File: src/rtl/ram_arbiter_pkg.sv
`default_nettype none
// ============================================================================
//  Module      : ram_arbiter_pkg
//  Description : Shared widths, state encodings and helpers for ram_arbiter.
//  Revision    : 1.0  initial release
// ============================================================================
package ram_arbiter_pkg;

    localparam int   BIT_DATA          = 16;
    localparam int   SZB_RAM           = 8;
    localparam int   RAM_ARB_MAX_BURST = 8;
    localparam logic OFF               = 1'b0;

    typedef enum logic [1:0] {
        RAM_ARB_IDLE = 2'b00,
        RAM_ARB_OWN0 = 2'b01,
        RAM_ARB_OWN1 = 2'b10
    } ram_arb_state_e;

    function automatic ram_arb_state_e own_of(input logic port);
        return port ? RAM_ARB_OWN1 : RAM_ARB_OWN0;
    endfunction

endpackage
`default_nettype wire

File: src/rtl/ram_arb_mux.sv
`default_nettype none
// ============================================================================
//  Module      : ram_arb_mux
//  Description : Drives the shared RAM bus from whichever port has a beat
//                accepted this cycle; idles the bus at zero otherwise.
//  Revision    : 1.0  initial release
// ============================================================================
module ram_arb_mux
    import ram_arbiter_pkg::*;
#(
    parameter int BIT = BIT_DATA,
    parameter int SZB = SZB_RAM
) (
    input  logic           beat0_i,
    input  logic           beat1_i,
    input  logic           we0_i,
    input  logic           we1_i,
    input  logic [SZB-1:0] addr0_i,
    input  logic [SZB-1:0] addr1_i,
    input  logic [BIT-1:0] d0_i,
    input  logic [BIT-1:0] d1_i,
    output logic           ram_we_o,
    output logic [SZB-1:0] ram_addr_o,
    output logic [BIT-1:0] ram_d_o
);

    always_comb begin
        ram_we_o   = OFF;
        ram_addr_o = '0;
        ram_d_o    = '0;
        if (beat0_i) begin
            ram_we_o   = we0_i;
            ram_addr_o = addr0_i;
            ram_d_o    = d0_i;
        end else if (beat1_i) begin
            ram_we_o   = we1_i;
            ram_addr_o = addr1_i;
            ram_d_o    = d1_i;
        end
    end

endmodule
`default_nettype wire

File: src/rtl/ram_arbiter.sv
`default_nettype none
// ============================================================================
//  Module      : ram_arbiter
//  Description : Two-port burst arbiter for the single-port data RAM,
//                round-robin with a burst cap. Define RAM_ARB_FIXED_PRIO_EN
//                to give port 0 absolute priority (cap applies to port 1 only).
//  Revision    : 1.0  initial release
// ============================================================================
module ram_arbiter
    import ram_arbiter_pkg::*;
#(
    parameter int BIT       = BIT_DATA,
    parameter int SZB       = SZB_RAM,
    parameter int MAX_BURST = RAM_ARB_MAX_BURST
) (
    input  logic           clock,
    input  logic           reset,
    input  logic           req0,
    input  logic           we0,
    input  logic [SZB-1:0] addr0,
    input  logic [BIT-1:0] d0,
    output logic           gnt0,
    output logic [BIT-1:0] q0,
    output logic           vld0,
    input  logic           req1,
    input  logic           we1,
    input  logic [SZB-1:0] addr1,
    input  logic [BIT-1:0] d1,
    output logic           gnt1,
    output logic [BIT-1:0] q1,
    output logic           vld1,
    output logic           ram_we,
    output logic [SZB-1:0] ram_addr,
    output logic [BIT-1:0] ram_d,
    input  logic [BIT-1:0] ram_q
);

`ifdef RAM_ARB_FIXED_PRIO_EN
    localparam bit FIXED_PRIO = 1'b1;
`else
    localparam bit FIXED_PRIO = 1'b0;
`endif

    localparam int             CNT_W    = (MAX_BURST > 1) ? $clog2(MAX_BURST) : 1;
    localparam logic [CNT_W-1:0] CNT_LAST = CNT_W'(MAX_BURST - 1);

    ram_arb_state_e   state_q, state_d;
    logic             rr_q, rr_d;
    logic [CNT_W-1:0] cnt_q, cnt_d;
    logic             vld0_q, vld1_q;
    logic             beat0, beat1;
    logic             cap0, cap1;
    logic             win;

    assign gnt0  = (state_q == RAM_ARB_OWN0);
    assign gnt1  = (state_q == RAM_ARB_OWN1);
    assign beat0 = req0 & gnt0;
    assign beat1 = req1 & gnt1;

    // Owner holding req implies a beat this cycle, so the cap only needs the count.
    assign cap0 = !FIXED_PRIO && req1 && (cnt_q == CNT_LAST);
    assign cap1 = req0 && (cnt_q == CNT_LAST);

    always_comb begin
        state_d = state_q;
        rr_d    = rr_q;
        cnt_d   = cnt_q;
        win     = FIXED_PRIO ? 1'b0 : rr_q;
        case (state_q)
            RAM_ARB_IDLE: begin
                cnt_d = '0;
                if (req0 && req1) begin
                    state_d = own_of(win);
                    rr_d    = ~win;
                end else if (req0) begin
                    state_d = RAM_ARB_OWN0;
                    rr_d    = 1'b1;
                end else if (req1) begin
                    state_d = RAM_ARB_OWN1;
                    rr_d    = 1'b0;
                end
            end
            RAM_ARB_OWN0: begin
                if (!req0 || cap0) begin
                    state_d = req1 ? RAM_ARB_OWN1 : RAM_ARB_IDLE;
                    rr_d    = req1 ? 1'b0 : rr_q;
                    cnt_d   = '0;
                end else if (cnt_q != CNT_LAST) begin
                    cnt_d = cnt_q + CNT_W'(1);
                end
            end
            RAM_ARB_OWN1: begin
                if (!req1 || cap1) begin
                    state_d = req0 ? RAM_ARB_OWN0 : RAM_ARB_IDLE;
                    rr_d    = req0 ? 1'b1 : rr_q;
                    cnt_d   = '0;
                end else if (cnt_q != CNT_LAST) begin
                    cnt_d = cnt_q + CNT_W'(1);
                end
            end
            default: begin
                state_d = RAM_ARB_IDLE;
                cnt_d   = '0;
            end
        endcase
    end

    always_ff @(posedge clock or negedge reset) begin
        if (!reset) begin
            state_q <= RAM_ARB_IDLE;
            rr_q    <= 1'b0;
            cnt_q   <= '0;
            vld0_q  <= 1'b0;
            vld1_q  <= 1'b0;
        end else begin
            state_q <= state_d;
            rr_q    <= rr_d;
            cnt_q   <= cnt_d;
            vld0_q  <= beat0 & ~we0;
            vld1_q  <= beat1 & ~we1;
        end
    end

    assign vld0 = vld0_q;
    assign vld1 = vld1_q;
    assign q0   = ram_q;
    assign q1   = ram_q;

    ram_arb_mux #(
        .BIT (BIT),
        .SZB (SZB)
    ) u_mux (
        .beat0_i    (beat0),
        .beat1_i    (beat1),
        .we0_i      (we0),
        .we1_i      (we1),
        .addr0_i    (addr0),
        .addr1_i    (addr1),
        .d0_i       (d0),
        .d1_i       (d1),
        .ram_we_o   (ram_we),
        .ram_addr_o (ram_addr),
        .ram_d_o    (ram_d)
    );

endmodule
`default_nettype wire

File: config.mk
export PLATFORM = ihp-sg13g2
export DESIGN_NAME = ram_arbiter
export DESIGN_NICKNAME = d
export VERILOG_FILES = /design/src/rtl/ram_arbiter_pkg.sv /design/src/rtl/ram_arb_mux.sv /design/src/rtl/ram_arbiter.sv
export SDC_FILE = /design/constraint.sdc
export NUM_CORES = 1
export LEC_CHECK = 0
export BUFFER_PORTS_ARGS = -buffer_cell sg13g2_buf_2
export CAP_MARGIN = 5
export CORE_MARGIN = 24
export CORE_UTILIZATION = 37
export DETAILED_ROUTE_END_ITERATION = 8
export PLACE_DENSITY = 0.88
export SLEW_MARGIN = 20
export SYNTH_ARGS = -nofsm -noshare
export SYNTH_HDL_FRONTEND = slang
export SYNTH_HIERARCHICAL = 1
export SYNTH_SLANG_ARGS = --single-unit
File: constraint.sdc
create_clock -name clock -period 1.17 [get_ports clock]
set_input_delay 0.1755 -clock clock [delete_from_list [all_inputs] [get_ports clock]]
set_output_delay 0.1755 -clock clock [all_outputs]
set_load 0.01 [all_outputs]
==> summary.txt, run 1 <==
Cells and area
  – Non-Filler Instances: 233
  – Antenna diode count: 0
  – Highest-count cells in the layout ignoring fill and taps: 86 x buf_2, 31 x o21ai_1, 29 x inv_1
  – Finished Cell Area: 0.00243 sq mm
  – Area growth from synthesis to layout: 31.4%
  – Fillers: 304
  – Most common cell after layout, fill and taps aside: buf_2
  – Share of cells above drive strength 1: 0.433
  – Layout Nets: 305

CTS
  – CTS Sinks: 8
  – CTS Buf Count: 3
  – # H-tree levels: 1
  – Clock Pin Slew Worst Setup and Hold Paths: 40 ps
  – Post-CTS Hold Fix Bufs: 0
  – CTS Root Cell: buf_4
  – Clock buffer depth: 2
  – CTS tree: done
  – Clk Latency, worst-skew pair: 160 ps

Synthesis
  – Yosys top cell area share: 0.212
  – Post-synth design cell area: 0.00185 sq mm
  – Post-Syn Nets: 238
  – Post-synthesis register bit count: 8
  – Syn avg cell area: 11.0 sq um
  – Sequential fraction of the synthesis area: 0.212
  – Yosys warnings: 4
  – Post-Syn Instances: 168
  – Synth area leaders: dfrbpq_1 21%, o21ai_1 15%, buf_1 13%
  – Synth cell types: 24
  – Synth area leader: dfrbpq_1

Placement
  – Area of placed instances: 0.00223 sq mm
  – Worst slack, placed: 12.7 ps
  – DP HPWL: 4750 microns
  – Inst Count DP: 225
  – IO Port Bufs: 82
  – Routability cong.: 0.574

STA
  – Post-route clock period utilization: 1.04
  – Final Worst Setup Slack: -42.1 ps
  – Max-fanout violation count: 0
  – Rel. slew slack: 0.927
  – Fmax: 825 MHz
  – Fin Hold WS: 139 ps
  – Fin. Hold Viols: 0
  – Min Tclk post-route: 1210 ps
  – Clk_skew: 5.65 ps
  – RSZ-0062 raised after global routing: true
  – Slew @ Worst Pin: 184 ps
  – Max Slew Vio Count: 0
  – Setup violations, final: 19

Run status
  – Status: finished, violations left
  – Failing checks: negative setup slack

Global routing
  – First-pass GRT wire length: 7800 microns
  – Vias in the first global route: 1,150
  – Largest net degree at the start of global routing: 9
  – Total track usage: 0.0514
  – GRT overflow: 0
  – Initial antenna violation count: 0

Pwr
  – Pwr Total: 0.946 mW
  – Power per cell area: 389 mW/mm^2
  – Leak pwr: 163 nW
  – Reg power frac: 0.448
  – Psw: 0.247 mW
  – Comb pwr share: 0.388
  – P_int: 0.699 mW
  – Switching share of power: 0.261
  – Peak supply drop: 2.85 mV
  – Clock share of power: 0.164

Die
  – CORE AREA: 0.00480 sq mm
  – Tap Cells: 0
  – Die X: 119 microns
  – I/O pins: 131
  – Full die area: 0.0141 sq mm
  – Die height: 119 microns
  – Row cnt: 18
  – Starting Density: 0.385

Min path
  – Hold Path Class: primary input to flip-flop

Routing
  – Detailed-route vias per instance: 4.97
  – Wire length on Metal3: 2140 microns
  – DR pass1 iterations: 4
  – Final WL: 5430 microns
  – Antenna Nets Post-Route: 0
  – Via count: 1,159
  – WL Metal2: 3200 microns
  – DRC viols: 0
  – Avg WL per Cell: 23.3 microns
  – Initial drt markers: 65
  – Routed wl Metal4: 89 microns

Critical path
  – Crit Path Max Fanout: 6
  – Worst setup SP type: flip-flop
  – Worst EP required: 990 ps
  – CP cell instances: and2_1 > nor2b_2 > nand2b_2 > buf_2 > o21ai_1 > buf_2
  – Critical path class: flip-flop to output port
  – Worst path max stage delay: 190 ps
  – Worst path slowest cell: dfrbpq_2
  – Most used cell, CP: buf_2
  – Setup crit end kind: output port
  – Arr. time, crit path: 1040 ps

Job
  – # Max-Cap Violations: 0
==> synth_stat cells <==
master / number
a22oi_1: 1
nor3_1: 2
nor2b_1: 6
a21oi_1: 3
and3_1: 1
buf_2: 1
a21o_1: 2
buf_16: 3
nand4_1: 3
nand2b_2: 1
buf_1: 34
nor2_1: 2
nand2b_1: 1
dfrbpq_1: 8
a221oi_1: 3
or2_1: 1
nand3b_1: 3
buf_8: 4
and2_1: 1
nand3_1: 1
o21ai_1: 31
inv_1: 29
nand2_1: 26
and4_1: 1
==> layer usage <==
metal / vias up / global-route usage / part of all wire
Metal4: 0 / 0.00201 / 0.016
Metal2: 498 / 0.135 / 0.59
Metal1: 635 / - / -
Metal5: - / 0 / 0
Metal3: 26 / 0.0755 / 0.39
==> worst paths after layout <==
kind | startpoint | slack, ps | cells after the start | end
max in group asynchronous | reset | 880 | 1 | vld0
setup / recovery | state_q[0] | -40 | 6 | ram_addr[1]
hold / removal | we0 | 140 | 2 | vld0
hold reg to reg | state_q[1] | 310 | 1 | state_q[1]
setup reg to reg | cnt_q[2] | 260 | 3 | state_q[0]
min in group asynchronous | reset | 260 | 1 | rr_q
==> registers in the layout, summed over array words and instances (netlist names) <==
register / flops
cnt_q: 3
rr_q: 1
state_q: 2
vld0: 1
vld1: 1
==> per-stage QoR <==
stage               TNS [ps]  utilization
floorplan                  0            -
CTS                     -188        0.494
detailed placement         0        0.465
finish                  -288        0.506
global placement           0        0.465
global route           -1930        0.506
==> critical path, delay by kind of cell, from the launching register on <==
family,cells,cell delay [ps]
simple gates,3,330
buf+inv,2,240
flops,1,190
compound gates,1,100
==> what timing repair did <==
| action | CTS | global route |
|---|---|---|
| setup buffers | 4 | 1 |
| resized for setup | 16 | 8 |
| cloned | 0 | 0 |
| endpoints found under the hold margin | 0 | 0 |
| pin swaps | 2 | 2 |
| endpoints found under the setup margin | 25 | 25 |
==> power by group through the flow <==
stage	Combinational (mW)	Clock [mW]	Sequential (mW)
after global routing	0.405	0.173	0.427
after global placement	0.322	0	0.425
after CTS	0.355	0.158	0.422
final	0.367	0.155	0.424
after detailed placement	0.327	0	0.426
after floorplan	0.252	0	0.427
==> kinds of logic (layout without fill, tap and decap cells) <==
kind of cell,Yosys count,in the layout,share of synthesized area
buffers and inverters,71,136,0.348
and+or+nand+nor,49,49,0.230
AOI/OAI and AO/OA,40,40,0.210
DFF,8,8,0.212
==> layout make-up <==
cell class / count / area (sq um) / area share
repair buffers: 104 / 1010 / 0.415
clock buffers: 3 / 43.5 / 0.0179
inverters: 29 / 158 / 0.0650
multi-input cells: 89 / 824 / 0.339
flip-flops and latches: 8 / 396 / 0.163
Power figures use the tool's default switching activity.
==> run 2: changes to the inputs <==
CORE_ASPECT_RATIO = 1.1   (was default)
==> run 2 against run 1 <==
  * The flow still finishes with violations (negative setup slack)
  * First-iteration DRC count is 32% higher
  * Highest routed layer unchanged
  * Critical endpoint is now ram_d[6]
  * Global-route usage barely moved
  * Final area up 0.15%
  * Critical path type unchanged
  * Power is 4.7% lower
  * Clock-buffer cell count unchanged
==> summary.txt, run 2 (synthesis gave the netlist of run 1 again) <==
Cells and area
  – Biggest regs: cnt_q (3), state_q (2)
  – Layout Nets: 309 (+1.3%)
  – Top reg by flops: cnt_q
  – Most common cell after layout, fill and taps aside: buf_2
  – Fillers: 285 (-6.3%)
  – Share of cells above drive strength 1: 0.414 (-0.0200)
  – Area growth from synthesis to layout: 31.6%
  – Finished Cell Area: 0.00243 sq mm (+0.15%)
  – Highest-count cells in the layout ignoring fill and taps: 87 x buf_2, 31 x o21ai_1, 29 x inv_1
  – Antenna diode count: 0 (unchanged)
  – Max reg flops: 3 (unchanged)

Routing
  – Top routing layer used: Metal4
  – Detailed-route vias per instance: 4.92 (-1.2%)
  – DR pass1 iterations: 4 (unchanged)
  – Avg WL per Cell: 23.5 microns (+0.77%)
  – Antenna Nets Post-Route: 0 (unchanged)
  – Routed wl Metal4: 262 microns (+190%)
  – Initial drt markers: 86 (+32%)
  – DRC viols: 0 (unchanged)
  – Final WL: 5570 microns (+2.5%)
  – Wire length on Metal3: 2380 microns (+11%)
  – WL Metal2: 2930 microns (-8.6%)
  – Via count: 1,165 (+0.52%)

Critical path
  – Worst path max stage delay: 210 ps (+20 ps)
  – Setup crit end kind: output port
  – Critical path class: flip-flop to output port
  – CP cell instances: and2_1 > nor2b_2 > nand2b_2 > buf_4 > o21ai_1 > buf_2
  – Worst path slowest cell: dfrbpq_2
  – Worst setup path start: state_q[0]
  – Reg-to-Reg Start: state_q[0]
  – Crit Path Max Fanout: 8 (+2)
  – Worst setup SP type: flip-flop
  – Worst EP required: 990 ps (about the same)
  – Arr. time, crit path: 1020 ps (-20 ps)
  – Reg2Reg Setup Slack: 140 ps (-120 ps)

STA
  – Max Slew Vio Count: 0 (unchanged)
  – Rel. slew slack: 0.925 (-0.00170)
  – Fmax: 840 MHz (+1.8%)
  – RSZ-0062 raised after global routing: true
  – Setup violations, final: 21 (+2)
  – Min Tclk post-route: 1190 ps (-21.3 ps)
  – Clk_skew: 9.24 ps (+3.59 ps)
  – Fin Hold WS: 140 ps (+1.16 ps)
  – Fin. Hold Viols: 0 (unchanged)
  – Max-fanout violation count: 0 (unchanged)
  – Final Worst Setup Slack: -20.8 ps (+21.3 ps)
  – Post-route clock period utilization: 1.02 (-0.0182)
  – Slew @ Worst Pin: 188 ps (+4.26 ps)

Global routing
  – Largest net degree at the start of global routing: 9 (unchanged)
  – Total track usage: 0.0509 (-0.000442)
  – Initial antenna violation count: 0 (unchanged)
  – GRT overflow: 0 (unchanged)
  – First-pass GRT wire length: 7690 microns (-1.4%)
  – Vias in the first global route: 1,099 (-4.4%)

CTS
  – Post-CTS Hold Fix Bufs: 0 (unchanged)
  – CTS Root Cell: buf_2
  – Clock buffer depth: 2 (unchanged)
  – Clk Latency, worst-skew pair: 160 ps (about the same)
  – CTS Buf Count: 3 (unchanged)
  – Clock Pin Slew Worst Setup and Hold Paths: 50 ps (about the same)
  – CTS Sinks: 8 (unchanged)
  – CTS tree: done
  – # H-tree levels: 1 (unchanged)

Job
  – # Max-Cap Violations: 0 (unchanged)

Run status
  – Failing checks: negative setup slack
  – Status: finished, violations left

Placement
  – DP HPWL: 4760 microns (+0.23%)
  – Routability cong.: 0.603 (+5.0%)
  – Area of placed instances: 0.00223 sq mm (about the same)
  – IO Port Bufs: 82 (unchanged)

Pwr
  – Leak pwr: 149 nW (-8.7%)
  – Power per cell area: 371 mW/mm^2 (-4.8%)
  – Peak supply drop: 2.77 mV (-2.8%)
  – Pwr Total: 0.902 mW (-4.7%)

Die
  – Die height: 122 microns (+2.9%)
  – Row cnt: 18 (unchanged)
  – CORE AREA: 0.00457 sq mm (-4.8%)
  – I/O pins: 131 (unchanged)
  – Die X: 115 microns (-2.8%)
  – Tap Cells: 0 (unchanged)
  – Starting Density: 0.404 (+0.0193)
  – Full die area: 0.0141 sq mm (about the same)

Min path
  – Hold Path Class: primary input to flip-flop
  – Critical hold path startpoint: we0
run 2: cell count changes in the layout (fill, tap and decap cells not counted), sizes merged:
cell  delta
buf      +4
run 2: worst paths after layout:
kind,cells after the start,endpoint
setup / recovery,6,ram_d[6]
hold / removal,2,vld0
setup reg to reg,10,cnt_q[0]
hold reg to reg,1,state_q[1]
max in group asynchronous,1,vld0
min in group asynchronous,1,state_q[0]
run 2: worst max-delay path, delay by kind of cell (launching register included):
family	cells	cell delay (ps)
AND/OR/NAND/NOR	3	370
buffers and inverters	2	220
flip-flops	1	210
AO/OA/AOI/OAI	1	60
run 2: cell type report:
cell class	instances	area, sq um	area share
Sequential cell	8	394	0.162
Multi-Input combinational cell	89	822	0.338
Clock buffer	3	27.2	0.0112
Inverter	29	158	0.0649
Timing Repair Buffer	108	1030	0.424
run 2: repair_timing:
action	4_1_cts	5_1_grt
endpoints found under the setup margin	25	27
resized for setup	17	2
setup buffers	12	1
pin swaps	1	1
run 2: stage by stage:
stage	utilization	TNS [ps]	cells	worst slack (ps)
after detailed placement	0.488	-120	224	-20.8
after floorplan	-	0	168	71.8
after global routing	0.532	-3030	237	-146
final	0.532	-300	237	-20.8
after global placement	0.488	0	224	11.4
after CTS	0.534	-428	239	-25.7
run 2: per-layer routing:
metal	up-vias	track usage
Metal5	-	0
Metal4	0	0.000344
Metal3	34	0.0797
Metal2	489	0.131
Metal1	642	-
run 2: power by group:
part           internal [mW]  switching, mW
registers              0.409         0.0154
logic                  0.196          0.172
clock network         0.0507         0.0592
total                  0.655          0.246
==> run 3: changes to the inputs <==
SETUP_SLACK_MARGIN = 0.2   (was default)
==> run 3 against run 2 <==
  * The flow still finishes with violations (negative setup slack)
  * Setup slack worse by 10 ps
  * Critical path depth stayed put
  * Clock skew is 2.2 ps lower
  * Clock power hardly changed
  * Power is 0.73% lower
  * Hold slack worse by 4.9 ps
  * Sequential power hardly changed
  * Clock-buffer cell count stayed put
  * Utilization is 0.87 points lower
  * Combinational power is 1% lower
  * Die area stayed put
==> summary.txt, run 3 (synthesis gave the netlist of run 1 again) <==
Cells and area
  – Antenna diode count: 0 (unchanged)
  – Top reg by flops: cnt_q
  – Fillers: 293 (+2.8%)
  – Highest-count cells in the layout ignoring fill and taps: 87 x buf_2, 31 x o21ai_1, 29 x inv_1
  – Non-Filler Instances: 231 (-2.5%)
  – Most common cell after layout, fill and taps aside: buf_2
  – Layout Nets: 303 (-1.9%)
  – Area growth from synthesis to layout: 29.4%
  – Max reg flops: 3 (unchanged)
  – Final core occ: 0.523 (-0.00873)
  – Share of cells above drive strength 1: 0.424 (+0.0107)
  – Biggest regs: cnt_q (3), state_q (2)

Routing
  – Antenna Nets Post-Route: 0 (unchanged)
  – DR pass1 iterations: 4 (unchanged)
  – Initial drt markers: 64 (-26%)
  – Final WL: 5570 microns (about the same)
  – Detailed-route vias per instance: 4.89 (-0.48%)
  – Avg WL per Cell: 24.1 microns (+2.6%)
  – DRC viols: 0 (unchanged)
  – Via count: 1,130 (-3.0%)

Die
  – CORE AREA: 0.00457 sq mm (unchanged)
  – Row cnt: 18 (unchanged)
  – Full die area: 0.0141 sq mm (unchanged)
  – I/O pins: 131 (unchanged)
  – Starting Density: 0.404 (unchanged)
  – Tap Cells: 0 (unchanged)
  – Die X: 115 microns (unchanged)
  – Die height: 122 microns (unchanged)

STA
  – Min Tclk post-route: 1200 ps (+10.1 ps)
  – Slew @ Worst Pin: 148 ps (-40.2 ps)
  – Fin. Hold Viols: 0 (unchanged)
  – Max-fanout violation count: 0 (unchanged)
  – Post-route clock period utilization: 1.03 (+0.00860)
  – Rel. slew slack: 0.941 (+0.0160)
  – Setup violations, final: 25 (+19%)
  – Final Worst Setup Slack: -30.8 ps (-10.1 ps)
  – Clk_skew: 7.07 ps (-2.17 ps)
  – Fmax: 833 MHz (-0.84%)
  – Fin Hold WS: 135 ps (-4.94 ps)
  – Max Slew Vio Count: 0 (unchanged)
  – RSZ-0062 raised after global routing: true
  – Total Neg Setup Slack: -417 ps (-117 ps)

Min path
  – Critical hold path startpoint: we0
  – Hold Path Class: primary input to flip-flop

Global routing
  – Largest net degree at the start of global routing: 9 (unchanged)
  – First-pass GRT wire length: 7650 microns (-0.56%)
  – Vias in the first global route: 1,085 (-1.3%)
  – Total track usage: 0.0509 (-0.0000723)
  – Initial antenna violation count: 0 (unchanged)
  – GRT overflow: 0 (unchanged)

Pwr
  – Power per cell area: 374 mW/mm^2 (+0.93%)
  – Peak supply drop: 2.77 mV (-0.30%)
  – Switching share of power: 0.273 (-0.000450)
  – Reg power frac: 0.471 (about the same)
  – Psw: 0.244 mW (-0.89%)
  – P_int: 0.651 mW (-0.67%)
  – Clock share of power: 0.124 (+0.002)
  – Comb pwr share: 0.404 (-0.003)
  – Leak pwr: 150 nW (+0.92%)

Critical path
  – R2R Path End: cnt_q[1]
  – Critical path class: flip-flop to output port
  – Setup crit end: ram_d[13]
  – Reg2Reg Setup Slack: 290 ps (+150 ps)
  – Worst setup path start: state_q[0]
  – Crit Path Max Fanout: 8 (unchanged)
  – Worst setup SP type: flip-flop
  – Arr. time, crit path: 1030 ps (about the same)
  – Reg-to-Reg Start: state_q[1]
  – Worst EP required: 990 ps (about the same)
  – Register-to-Register Path Depth: 4 (-6)
  – Setup crit end kind: output port

CTS
  – CTS Sinks: 8 (unchanged)
  – Clock Pin Slew Worst Setup and Hold Paths: 50 ps (about the same)
  – # H-tree levels: 1 (unchanged)
  – Clock buffer depth: 2 (unchanged)
  – CTS Root Cell: buf_2
  – CTS tree: done
  – CTS Buf Count: 3 (unchanged)
  – Post-CTS Hold Fix Bufs: 0 (unchanged)
  – Clk Latency, worst-skew pair: 160 ps (about the same)

Run status
  – Status: finished, violations left
  – Failing checks: negative setup slack

Placement
  – Inst Count DP: 222 (-0.89%)
  – DP HPWL: 4810 microns (+1.2%)
  – IO Port Bufs: 82 (unchanged)
  – Routability cong.: 0.583 (-3.3%)

Job
  – # Max-Cap Violations: 0 (unchanged)
[run 3: cell types whose count changed in the layout (fill, tap and decap cells not counted)]
cell	before	now
buf_1	17	12
buf_4	2	0
nor2b_1	5	3
nor2b_2	1	3
a21oi_1	2	3
a21oi_2	1	0
buf_8	5	6
[run 3: worst min-delay path by stage]
stage | end | slack (ps) | cells past startpoint
CTS | vld0 | 130 | 2
global route | vld0 | 130 | 2
global placement | vld0 | 300 | 2
floorplan | vld0 | 230 | 1
finish | vld0 | 140 | 2
detailed placement | vld0 | 300 | 2
[run 3: cell type report]
| type | instances | area (sq um) | area share |
|---|---|---|---|
| multi-input combinational | 89 | 824 | 0.344 |
| timing repair buffer | 102 | 991 | 0.414 |
| inverter | 29 | 158 | 0.0660 |
| clock buffer | 3 | 27.2 | 0.0114 |
| sequential | 8 | 394 | 0.165 |
[run 3: stage by stage]
stage | power, mW | setup WS [ps] | area [sq um]
2_1_floorplan | 0.680 | 110 | 1850
3_3_place_gp | 0.747 | 53.2 | 2220
3_5_place_dp | 0.751 | 27.5 | 2220
4_1_cts | 0.879 | -34.8 | 2300
5_1_grt | 0.950 | -112 | 2390
6_report | 0.895 | -30.8 | 2390
[run 3: timing repair]
action | 4_1_cts | 5_1_grt
setup buffers | 3 | 3
resized for setup | 10 | 6
pin swaps | 1 | 1
endpoints found under the setup margin | 27 | 28
[run 3: routing by layer]
layer	global-route usage	vias to the layer above	wire length, microns
Metal5	0	-	0
Metal4	0	0	207
Metal3	0.0815	20	2370
Metal1	-	632	-
Metal2	0.129	478	3000
[run 3: power groups by stage]
stage | clock network, mW | registers, mW | logic [mW]
finish | 0.111 | 0.422 | 0.362
global placement | 0 | 0.426 | 0.321
global route | 0.126 | 0.425 | 0.399
CTS | 0.116 | 0.420 | 0.343
detailed placement | 0 | 0.426 | 0.325
floorplan | 0 | 0.428 | 0.253
[run 3: worst max-delay path, cell delays in order (launching register included)]
cell and delay, ps:
dfrbpq_2 200, and2_1 70, nor2b_2 100, nand2b_2 180
buf_8 120, o21ai_1 90, buf_2 110
